## config.mk

```make
export PLATFORM = ihp-sg13g2
export DESIGN_NAME = s2p_seg_receiver
export DESIGN_NICKNAME = d
export VERILOG_FILES = /design/src/rtl/seg_link_pkg.sv /design/src/rtl/sig_sync_edge.sv /design/src/rtl/s2p_seg_receiver.sv
export SDC_FILE = /design/constraint.sdc
export NUM_CORES = 1
export LEC_CHECK = 0
export ABC_AREA = 1
export BUFFER_PORTS_ARGS = -buffer_cell sg13g2_buf_1
export CAP_MARGIN = 20
export CORE_ASPECT_RATIO = 1.5
export CORE_UTILIZATION = 50
export CTS_BUF_LIST = sg13g2_buf_4
export DETAILED_ROUTE_END_ITERATION = 16
export PLACE_DENSITY = 0.72
export SYNTH_ARGS = -nofsm -noshare
export SYNTH_HDL_FRONTEND = slang
export SYNTH_HIERARCHICAL = 1
export SYNTH_SLANG_ARGS = --single-unit
```

## constraint.sdc

```tcl
create_clock -name clk -period 2.4 [get_ports clk]
set_clock_uncertainty 0.1 [all_clocks]
set_input_delay 0.12 -clock clk [delete_from_list [all_inputs] [get_ports clk]]
set_output_delay 0.12 -clock clk [all_outputs]
set_load 0.05 [all_outputs]
```

## src/rtl/seg_link_pkg.sv

```systemverilog
// ---------------------------------------------------------------------------
// seg_link_pkg
// Shared definitions for the 7-segment serial shift-out link (transmitter
// stimulus and receiver/checker).
//   seg_state_t        : receiver frame state (IDLE, SHIFT, OVER)
//   DIR_MSB_FIRST/LSB  : bit-order selectors for the DIR parameter
//   DEFAULT_DATA_BITS  : default frame width
// ---------------------------------------------------------------------------
package seg_link_pkg;

    typedef enum logic [1:0] {
        IDLE  = 2'd0,
        SHIFT = 2'd1,
        OVER  = 2'd2
    } seg_state_t;

    localparam int DIR_MSB_FIRST     = 1;
    localparam int DIR_LSB_FIRST     = 0;
    localparam int DEFAULT_DATA_BITS = 64;

endpackage

```

## src/rtl/sig_sync_edge.sv

```systemverilog
// ---------------------------------------------------------------------------
// sig_sync_edge
// Brings one asynchronous wire into the clk domain: 2-FF synchronizer, a
// history FF, and registered rise/fall pulses. The level output is the
// history FF, so it is cycle-aligned with the rise/fall pulses.
// Ports:
//   clk, rst : system clock, synchronous active-high reset
//   din      : asynchronous input
//   level    : synchronized level (aligned with rise/fall)
//   rise     : one-cycle pulse on a 0->1 transition
//   fall     : one-cycle pulse on a 1->0 transition
// ---------------------------------------------------------------------------
module sig_sync_edge (
    input  logic clk,
    input  logic rst,
    input  logic din,
    output logic level,
    output logic rise,
    output logic fall
);

    logic [1:0] sync_reg;
    logic       hist_reg;
    logic       rise_reg;
    logic       fall_reg;

    always_ff @(posedge clk) begin
        if (rst) begin
            sync_reg <= '0;
            hist_reg <= 1'b0;
            rise_reg <= 1'b0;
            fall_reg <= 1'b0;
        end else begin
            sync_reg <= {sync_reg[0], din};
            hist_reg <= sync_reg[1];
            rise_reg <= sync_reg[1] & ~hist_reg;
            fall_reg <= ~sync_reg[1] & hist_reg;
        end
    end

    assign level = hist_reg;
    assign rise  = rise_reg;
    assign fall  = fall_reg;

endmodule

```

## src/rtl/s2p_seg_receiver.sv

```systemverilog
// ---------------------------------------------------------------------------
// s2p_seg_receiver
// Serial-to-parallel receiver for the 7-segment shift-out link. The four
// link wires are oversampled in the clk domain; bits are shifted in on
// s_clk rising edges and the shift register is latched to pdata on an EN
// rising edge.
// Ports:
//   clk, rst     : system clock, synchronous active-high reset
//   s_clk        : serial shift clock (asynchronous)
//   sout         : serial data
//   s_clrn       : active-low shift-register clear
//   EN           : latch strobe, rising-edge active
//   pdata        : last latched frame
//   pdata_valid  : one-cycle pulse when pdata updates
//   frame_err    : sticky; set by a bad-length latch or a timeout,
//                  cleared by the next good latch
//   bit_cnt      : bits shifted in the current frame (saturates DATA_BITS+1)
// ---------------------------------------------------------------------------
module s2p_seg_receiver
    import seg_link_pkg::*;
#(
    parameter int DATA_BITS       = DEFAULT_DATA_BITS,
    parameter int DATA_COUNT_BITS = 6,
    parameter int DIR             = DIR_MSB_FIRST,
    parameter int TIMEOUT         = 1024
) (
    input  logic                       clk,
    input  logic                       rst,
    input  logic                       s_clk,
    input  logic                       sout,
    input  logic                       s_clrn,
    input  logic                       EN,
    output logic [DATA_BITS-1:0]       pdata,
    output logic                       pdata_valid,
    output logic                       frame_err,
    output logic [DATA_COUNT_BITS:0]   bit_cnt
);

    localparam int CNT_W = DATA_COUNT_BITS + 1;
    localparam int TO_W  = $clog2(TIMEOUT + 1);
    localparam logic [CNT_W-1:0] CNT_FULL = CNT_W'(DATA_BITS);
    localparam logic [CNT_W-1:0] CNT_SAT  = CNT_W'(DATA_BITS + 1);
    localparam logic [TO_W-1:0]  TO_LAST  = TO_W'(TIMEOUT - 1);

    // Wire order in the synchronizer bank: 0=s_clk 1=sout 2=s_clrn 3=EN
    logic [3:0] raw_in;
    logic [3:0] sync_level;
    logic [3:0] sync_rise;
    logic [3:0] sync_fall;

    assign raw_in = {EN, s_clrn, sout, s_clk};

    for (genvar gi = 0; gi < 4; gi++) begin : g_sync
        sig_sync_edge u_sync (
            .clk   (clk),
            .rst   (rst),
            .din   (raw_in[gi]),
            .level (sync_level[gi]),
            .rise  (sync_rise[gi]),
            .fall  (sync_fall[gi])
        );
    end

    // sout is taken from the same pipeline stage as the s_clk edge pulse.
    logic clk_rise;
    logic sout_s;
    logic clrn_s;
    logic en_rise;

    assign clk_rise = sync_rise[0];
    assign sout_s   = sync_level[1];
    assign clrn_s   = sync_level[2];
    assign en_rise  = sync_rise[3];

    logic unused_sync;
    assign unused_sync = ^{sync_level[3], sync_level[0], sync_rise[2:1], sync_fall};

    seg_state_t           state_reg, state_next;
    logic [DATA_BITS-1:0] sr_reg, sr_next, sr_shift;
    logic [CNT_W-1:0]     cnt_reg, cnt_next;
    logic [TO_W-1:0]      to_cnt_reg, to_cnt_next;
    logic [DATA_BITS-1:0] pdata_reg, pdata_next;
    logic                 valid_reg, valid_next;
    logic                 err_reg, err_next;

    if (DIR == DIR_MSB_FIRST) begin : g_msb_first
        assign sr_shift = {sr_reg[DATA_BITS-2:0], sout_s};
    end else begin : g_lsb_first
        assign sr_shift = {sout_s, sr_reg[DATA_BITS-1:1]};
    end

    always_ff @(posedge clk) begin
        if (rst) begin
            state_reg  <= IDLE;
            sr_reg     <= '0;
            cnt_reg    <= '0;
            to_cnt_reg <= '0;
            pdata_reg  <= '0;
            valid_reg  <= 1'b0;
            err_reg    <= 1'b0;
        end else begin
            state_reg  <= state_next;
            sr_reg     <= sr_next;
            cnt_reg    <= cnt_next;
            to_cnt_reg <= to_cnt_next;
            pdata_reg  <= pdata_next;
            valid_reg  <= valid_next;
            err_reg    <= err_next;
        end
    end

    // Shift is resolved first so a coincident latch sees the new bit and
    // the updated count; clear overrides both.
    always_comb begin
        state_next  = state_reg;
        sr_next     = sr_reg;
        cnt_next    = cnt_reg;
        to_cnt_next = to_cnt_reg;
        pdata_next  = pdata_reg;
        valid_next  = 1'b0;
        err_next    = err_reg;

        if (!clrn_s) begin
            state_next  = IDLE;
            sr_next     = '0;
            cnt_next    = '0;
            to_cnt_next = '0;
        end else begin
            if (clk_rise) begin
                sr_next     = sr_shift;
                cnt_next    = (cnt_reg == CNT_SAT) ? cnt_reg : cnt_reg + 1'b1;
                to_cnt_next = '0;
                if (state_reg == IDLE) begin
                    state_next = SHIFT;
                end else if (cnt_next > CNT_FULL) begin
                    state_next = OVER;
                end
            end else if (state_reg != IDLE) begin
                // Stalled frame: abort but keep the register contents.
                if (to_cnt_reg == TO_LAST) begin
                    state_next  = IDLE;
                    cnt_next    = '0;
                    to_cnt_next = '0;
                    err_next    = 1'b1;
                end else begin
                    to_cnt_next = to_cnt_reg + 1'b1;
                end
            end

            if (en_rise) begin
                pdata_next  = sr_next;
                valid_next  = 1'b1;
                err_next    = (cnt_next != CNT_FULL);
                state_next  = IDLE;
                cnt_next    = '0;
                to_cnt_next = '0;
            end
        end
    end

    assign pdata       = pdata_reg;
    assign pdata_valid = valid_reg;
    assign frame_err   = err_reg;
    assign bit_cnt     = cnt_reg;

endmodule

```

==> results of run 1 <==
## metal layers
layer,up-vias,share of wire [%]
Metal3,52,41
Metal1,2843,-
Metal5,-,0
Metal4,0,1.6
Metal2,2005,57
## critical path: stages (launching register included)
cell      delay [ns]
dfrbpq_1        0.21
nand2_2         0.06
nor2_2          0.09
nand4_1         0.18
nor3_2          0.21
nand4_1         0.31
nand2_1         0.13
nand2_2         0.07
nor2_2          0.06
nand2_2         0.05
nor2_2          0.05
nor2b_1         0.03
## layout by cell type, fill, tap and decap left out
master / instances
buf_4: 49
nor2b_1: 11
nand4_1: 2
and3_1: 1
dfrbpq_1: 164
inv_1: 28
and2_1: 1
nand2b_1: 65
tiehi: 164
buf_1: 142
buf_2: 1
nand2_2: 3
nand3_1: 4
nor3_1: 12
nor4_1: 1
o21ai_1: 130
a21oi_1: 73
a21o_1: 2
nor2_1: 100
nor2_2: 6
xnor2_1: 1
nor3_2: 3
nand2_1: 21
inv_4: 4
dlygate4sd3_1: 5
## cell type report
class | instances | area share [%]
multi-input cells | 436 | 25.22
inverters | 28 | 1.157
flip-flops and latches | 164 | 53.39
clock buffers | 49 | 4.726
clock inverters | 4 | 0.1447
repair buffers | 148 | 7.451
tie cells | 164 | 7.909
## timing repair
| item | in CTS | in global routing |
|---|---|---|
| hold buffers | 5 | 0 |
| resized for setup | 0 | 0 |
| hold endpoints to repair | 8 | 0 |
| setup endpoints to repair | 0 | 0 |
## power by group through the flow
stage | Sequential [µW] | Combinational, µW | Clock (µW)
floorplan | 3760 | 73.1 | 0
global placement | 3760 | 103 | 0
detailed placement | 3760 | 104 | 0
CTS | 3710 | 110 | 1410
global route | 3710 | 131 | 1530
finish | 3710 | 113 | 1380
## metrics by stage
step / total power (µW) / cell area, µm²
after floorplan: 3834 / 13500
after global placement: 3858 / 14230
after detailed placement: 3860 / 14230
after CTS: 5235 / 15050
after global routing: 5372 / 15050
final: 5203 / 15050
## path summary, 6_finish.rpt
path	from	end	slack [ns]	depth (start not counted)
setup / recovery	to_cnt_reg[0]	frame_err	0.73	11
hold / removal	g_sync[3].u_sync/level	g_sync[3].u_sync/rise	0.14	1
setup reg to reg	to_cnt_reg[0]	frame_err	0.73	11
hold reg to reg	g_sync[3].u_sync/level	g_sync[3].u_sync/rise	0.14	1
==> results.json, run 1 <==
{
  "worstSkewPairLatency_ns": 0.38,
  "relSlewSlack_pct": 88.39,
  "leakage_uw": 0.6249,
  "wl_um": 18710,
  "arrival_ns": 1.84,
  "hold_ws_ns": 0.1432,
  "vias": 4900,
  "p_clk_share_pct": 26.5,
  "wl_metal4_um": 298,
  "synthCells": 675,
  "syn_area_per_cell_um2": 18.29,
  "grt_pass1_wl_um": 30560,
  "globalRoutemetal4Util_pct": 0,
  "fin_util_pct": 62.36,
  "vias_per_cell": 4.935,
  "cts.clk_slew.worst_paths_ns": 0.04,
  "die_w_um": 163.3,
  "gr-max-usage-layer": "Metal2",
  "setup_ws_ns": 0.7302,
  "die_area_um2": 37150,
  "combPwrFrac_pct": 2.2,
  "worst_ir_drop_vdd_uv": 5980,
  "wl_per_cell_um": 18.84,
  "seq_power_share_pct": 71.3,
  "drv_fanout": 1,
  "finalNonFillerCells": 993,
  "grt_pass1_vias": 5008,
  "swShare_pct": 13.81,
  "dpl.cell_count": 935,
  "numPortBuffers": 78,
  "antenna_found_initial": 0,
  "grt_use_metal3_pct": 10.69,
  "max_freq_mhz": 598.9,
  "gr-total-overflow": 0,
  "seq_area_um2": 8034,
  "drv_cap": 0,
  "netSwitchingPower_uw": 718.3,
  "fillCellCount": 1281,
  "violations": "max-fanout violations",
  "status": "complete, but fails checks",
  "core_area_um2": 24130,
  "nets": 997,
  "diodes": 0,
  "io_pins": 79,
  "multi_input_area_um2": 3796,
  "powerDensity_nw_per_um2": 345.7,
  "setup_viol": 0,
  "dpl_worst_slack_ns": 0.7557,
  "grt_max_degree": 17,
  "fin_crit_sh_pct": 69.57,
  "clock_path_buffers": 3,
  "grtUsagemetal2_pct": 18.53,
  "wl_metal2_um": 10690,
  "clock-sinks": 164,
  "h-tree-depth": 5,
  "critPathMaxFanout": 7,
  "area_delta_synth_final_pct": 21.88,
  "rsz0062_at_grt": "no",
  "place.gp.congestion": 0.5149,
  "start_util_pct": 51.17,
  "syn_area_um2": 12350,
  "worstMarginPinSlew_ns": 0.2912,
  "critPathKind": "flop to flop",
  "drt_pass1_iterations": 4,
  "slew_viol_final": 0,
  "ant_nets": 0,
  "hold_viol": 0,
  "hpwl_um": 14190,
  "grt_usage_pct": 7.109,
  "period_needed_ns": 1.670,
  "cts_tree": "done",
  "critPathLaunchType": "flop",
  "internal_power_uw": 4484,
  "postCtsSetupRepairBufs": 0,
  "drive_gt1_share_pct": 6.647,
  "nWellTaps": 0,
  "final.setup.tns_ns": 0,
  "num_rows": 50,
  "die_y_um": 227.5,
  "root_buffer": "buf_4",
  "hold_path_class": "flop to flop",
  "wl_metal3_um": 7718,
  "drtIter0Drc": 213,
  "numCtsBuffers": 49,
  "required_ns": 2.57,
  "drc": 0,
  "ys_warn_count": 7,
  "worstSetupEndpointType": "flop"
}
(Power assumes the default switching activity.)
==> inputs of run 2 (changes only) <==
- PLACE_DENSITY: 0.72 -> 0.75
- clock period: 2.4 -> 1.5 ns (I/O delays scaled with it)
==> run 2 against run 1 <==
Against the previous run:
- the run still ends with max-fanout violations unresolved
- clock power rose by 62%
- sequential share of layout area decreased by 1.0 points
- design area up 2.0%
- critical path depth increased by 1
- setup slack got worse by 0.66 ns
- critical path type unchanged
- largest cell class unchanged
- largest power group unchanged
==> results.json, run 2 (synthesized netlist as in run 1, its figures left out) <==
{
  "period_needed_ns": 1.426,
  "netSwitchingPower_uw": 1174,
  "io_pins": 79,
  "die_area_um2": 37150,
  "slew_viol_final": 0,
  "r2r_cells": 12,
  "hold_path_class": "input pin to flop",
  "worstSetupEndpointType": "flop",
  "setup_viol": 0,
  "arrival_ns": 1.60,
  "start_util_pct": 51.17,
  "worstSkewPairLatency_ns": 0.38,
  "internal_power_uw": 7180,
  "vias_per_cell": 4.967,
  "hold_viol": 0,
  "hpwl_um": 14890,
  "hold_ws_ns": 0.1053,
  "status": "complete, but fails checks",
  "grt_pass1_wl_um": 31690,
  "drc": 0,
  "critPathMaxFanout": 4,
  "hold_end": "g_sync[2].u_sync/sync_reg[0]",
  "rr_startpoint": "state_reg[1]",
  "worst_ir_drop_vdd_uv": 5572,
  "drive_gt1_share_pct": 8.580,
  "wl_metal3_um": 7581,
  "fin_util_pct": 63.60,
  "required_ns": 1.68,
  "powerDensity_nw_per_um2": 544.4,
  "critPathLaunchType": "flop",
  "wl_metal2_um": 11740,
  "area_delta_synth_final_pct": 24.31,
  "relSlewSlack_pct": 89.06,
  "cts_tree": "done",
  "p_clk_share_pct": 26.7,
  "wl_um": 19640,
  "combPwrFrac_pct": 2.3,
  "nWellTaps": 0,
  "ant_nets": 0,
  "leakage_uw": 0.6184,
  "finalNonFillerCells": 1014,
  "drtIter0Drc": 268,
  "reg2reg_to": "frame_err",
  "max_freq_mhz": 701.1,
  "grt_pass1_vias": 5146,
  "seq_power_share_pct": 71.1,
  "diodes": 0,
  "worstMarginPinSlew_ns": 0.2744,
  "final_cell_mix": "dfrbpq_1 (164), tiehi (164), buf_1 (144), o21ai_1 (130), nor2_1 (99)",
  "grt_usage_pct": 7.425,
  "setup_ws_ns": 0.07357,
  "violations": "max-fanout violations",
  "die_w_um": 163.3,
  "h-tree-depth": 5,
  "root_buffer": "buf_4",
  "fillCellCount": 1233,
  "whs_path_depth": 3,
  "numPortBuffers": 78,
  "antenna_found_initial": 0,
  "cts.clk_slew.worst_paths_ns": 0.04,
  "nets": 1018,
  "die_y_um": 227.5,
  "clock-sinks": 164,
  "drv_cap": 0,
  "clock_path_buffers": 3,
  "fin_crit_sh_pct": 95.10,
  "num_rows": 50,
  "hold_start": "s_clrn",
  "core_area_um2": 24130,
  "grt_max_degree": 17,
  "vias": 5037,
  "gr-total-overflow": 0,
  "r2r_slack_ns": 0.07,
  "p_total_uw": 8355,
  "drv_fanout": 1,
  "numCtsBuffers": 49,
  "critPathKind": "flop to flop",
  "drt_pass1_iterations": 4,
  "wl_per_cell_um": 19.37,
  "wl_metal4_um": 322,
  "dpl_worst_slack_ns": 0.05877,
  "place.gp.congestion": 0.4797,
  "dpl.cell_count": 952,
  "swShare_pct": 14.05
}
run 2: changes by cell type in the layout (fill, tap and decap cells not counted), sizes merged:
cell	change
buf	+21
run 2: power groups by stage:
| stage | clock, µW | sequential, µW | combinational [µW] |
|---|---|---|---|
| 2_1_floorplan | 0 | 6020 | 117 |
| 3_3_place_gp | 0 | 6010 | 175 |
| 3_5_place_dp | 0 | 6010 | 176 |
| 4_1_cts | 2280 | 5930 | 185 |
| 5_1_grt | 2480 | 5930 | 219 |
| 6_report | 2230 | 5940 | 191 |
run 2: worst max path at each step:
stage | startpoint | endpoint | slack [ns] | cells after the start
after floorplan | bit_cnt[0] | frame_err | 0.07 | 13
after global placement | state_reg[1] | frame_err | 0.11 | 11
after detailed placement | to_cnt_reg[1] | frame_err | 0.06 | 11
after CTS | state_reg[1] | frame_err | 0.04 | 11
after global routing | state_reg[1] | frame_err | -0.01 | 12
final | state_reg[1] | frame_err | 0.07 | 12
run 2: timing repair:
item,4_1_cts,5_1_grt
setup endpoints to repair,0,1
endpoints found under the hold margin,11,0
gates resized for setup,0,2
hold buffers,5,0
setup buffers,0,4
run 2: cell type report:
| type | count | area (µm²) | area share, % |
|---|---|---|---|
| clock buffers | 49 | 711.2 | 4.634 |
| clock inverters | 4 | 21.77 | 0.1419 |
| tie cells | 164 | 1190 | 7.755 |
| multi-input cells | 436 | 3805 | 24.79 |
| repair buffers | 169 | 1412 | 9.197 |
| inverters | 28 | 174.2 | 1.135 |
| flip-flops and latches | 164 | 8034 | 52.35 |
run 2: critical path, stage by stage (launching register included):
cell and delay, ns:
dfrbpq_1 0.20, nor2_2 0.06, nor2_2 0.07, nand4_1 0.14, nor3_2 0.16, nand4_1 0.15
buf_2 0.12, nand2_1 0.06, nand2_2 0.06, nor2_2 0.06, nand2_2 0.05, nor2_2 0.06
nor2b_1 0.03
run 2: per-stage QoR:
step                      TNS [ns]  cell area [µm²]
after CTS                        0            15300
after global routing      -0.01225            15350
after global placement           0            14490
after detailed placement         0            14490
after floorplan                  0            13500
final                            0            15350
run 2: routing by layer:
metal   vias to the layer above  track usage [%]  share of wire [%]
Metal5                        -                0                  0
Metal2                     2079            20.30                 60
Metal4                        0          0.02422                1.6
Metal1                     2890                -                  -
Metal3                       68            10.40                 39
==> inputs of run 3 (changes only) <==
- ABC_AREA: 1 -> default
==> run 3 against run 2 <==
Against the previous run:
- the run still ends with max-fanout violations unresolved
- synthesized area rose by 3.6%
- sequential share of layout area fell by 0.47 points
- setup slack improved by 0.13 ns
- count of clock-buffer cells in the layout unchanged
- highest routed layer unchanged
==> results.json, run 3 <==
{
  "period_needed_ns": 1.295,
  "io_pins": 79,
  "whs_path_depth": 3,
  "core_area_um2": 25080,
  "syn_area_um2": 12800,
  "final_cell_mix": "dfrbpq_1 (164), tiehi (164), nor2_1 (148), buf_1 (128), and2_1 (69)",
  "worstMarginPinSlew_ns": 0.2619,
  "synthCells": 651,
  "worstSkewPairLatency_ns": 0.38,
  "slew_viol_final": 0,
  "globalRoutemetal4Util_pct": 0,
  "hold_viol": 0,
  "relSlewSlack_pct": 89.56,
  "vias_per_cell": 4.798,
  "h-tree-depth": 5,
  "gr-max-usage-layer": "Metal2",
  "final.setup.tns_ns": 0,
  "cts.clk_slew.worst_paths_ns": 0.04,
  "finalNonFillerCells": 965,
  "die_area_um2": 38250,
  "powerDensity_nw_per_um2": 537.2,
  "internal_power_uw": 7177,
  "worstSetupEndpointType": "flop",
  "die_w_um": 165.6,
  "required_ns": 1.66,
  "critPathKind": "flop to flop",
  "grt_pass1_wl_um": 31140,
  "grt_pass1_vias": 5036,
  "leakage_uw": 0.6649,
  "gr-total-overflow": 0,
  "r2r_cells": 6,
  "swShare_pct": 13.71,
  "grtUsagemetal2_pct": 18.87,
  "clock_path_buffers": 3,
  "hpwl_um": 14460,
  "vias": 4630,
  "netSwitchingPower_uw": 1141,
  "combPwrFrac_pct": 1.9,
  "fin_crit_sh_pct": 86.35,
  "antenna_found_initial": 0,
  "nWellTaps": 0,
  "dpl.cell_count": 907,
  "root_buffer": "buf_4",
  "post_cts_resized": 0,
  "drv_cap": 0,
  "rsz0062_at_grt": "no",
  "grt_use_metal3_pct": 10.05,
  "numPortBuffers": 78,
  "place.gp.congestion": 0.4875,
  "hold_path_class": "input pin to flop",
  "placed_area_um2": 14670,
  "wl_um": 18880,
  "drive_gt1_share_pct": 7.150,
  "start_util_pct": 51.03,
  "drtIter0Drc": 156,
  "max_freq_mhz": 772.0,
  "syn_area_per_cell_um2": 19.66,
  "drc": 0,
  "status": "complete, but fails checks",
  "critPathMaxFanout": 8,
  "wl_per_cell_um": 19.56,
  "worst_ir_drop_vdd_uv": 8991,
  "p_clk_share_pct": 26.8,
  "ant_nets": 0,
  "grt_usage_pct": 6.968,
  "seq_power_share_pct": 71.3,
  "finalInstanceArea_um2": 15490,
  "critPathLaunchType": "flop",
  "arrival_ns": 1.45,
  "num_rows": 51,
  "grt_max_degree": 17,
  "nets": 969,
  "ys_warn_count": 7,
  "area_delta_synth_final_pct": 21.01,
  "violations": "max-fanout violations",
  "diodes": 0,
  "numCtsBuffers": 49,
  "drv_fanout": 1,
  "clock-sinks": 164,
  "die_y_um": 230.9,
  "cts_tree": "done",
  "setup_viol": 0,
  "drt_pass1_iterations": 4
}
[run 3: worst paths after layout]
check                               startpoint                            to  slack (ns)
setup / recovery        g_sync[2].u_sync/level                    sr_reg[37]        0.20
hold / removal                            sout  g_sync[1].u_sync/sync_reg[0]        0.11
setup reg to reg        g_sync[2].u_sync/level                    sr_reg[37]        0.20
hold reg to reg   g_sync[1].u_sync/sync_reg[0]  g_sync[1].u_sync/sync_reg[1]        0.16
[run 3: worst max-delay path, stage by stage, from the launching register on]
cell and delay (ns):
dfrbpq_1 0.21, nor2b_1 0.15, buf_1 0.13, buf_1 0.17, buf_1 0.15, buf_1 0.16, and2_1 0.11
[run 3: layout make-up]
| class | count | area (µm²) |
|---|---|---|
| Clock inverter | 4 | 21.77 |
| Sequential cell | 164 | 8034 |
| Multi-Input combinational cell | 434 | 4371 |
| Tie cell | 164 | 1190 |
| Timing Repair Buffer | 144 | 1125 |
| Fill cell | 1277 | 9591 |
| Inverter | 6 | 32.66 |
| Clock buffer | 49 | 711.2 |
[run 3: power by group through the flow]
stage / registers (µW) / logic, µW / clock network [µW]
after floorplan: 6010 / 106 / 0
after global placement: 6000 / 146 / 0
after detailed placement: 6000 / 146 / 0
after CTS: 5930 / 154 / 2280
after global routing: 5920 / 182 / 2470
final: 5930 / 160 / 2230
[run 3: through the flow]
stage          power [µW]  setup slack, ns  hold slack [ns]  util, %
3_3_place_gp         6147           0.2684           0.1226    58.51
5_1_grt              8573          0.08412          0.08734    61.75
4_1_cts              8364           0.1991          0.09027    61.75
6_report             8319           0.2047           0.1147    61.75
2_1_floorplan        6118           0.3290          0.02540        -
3_5_place_dp         6148           0.2209           0.1243    58.51
[run 3: repair_timing]
item	4_1_cts	5_1_grt
setup buffers	0	0
hold buffers	5	0
hold endpoints to repair	19	0
[run 3: layer usage]
layer	part of all wire, %	routed length, µm	vias up
Metal2	60	11230	1894
Metal4	0.35	66	0
Metal1	-	-	2723
Metal5	0	0	-
Metal3	40	7575	13
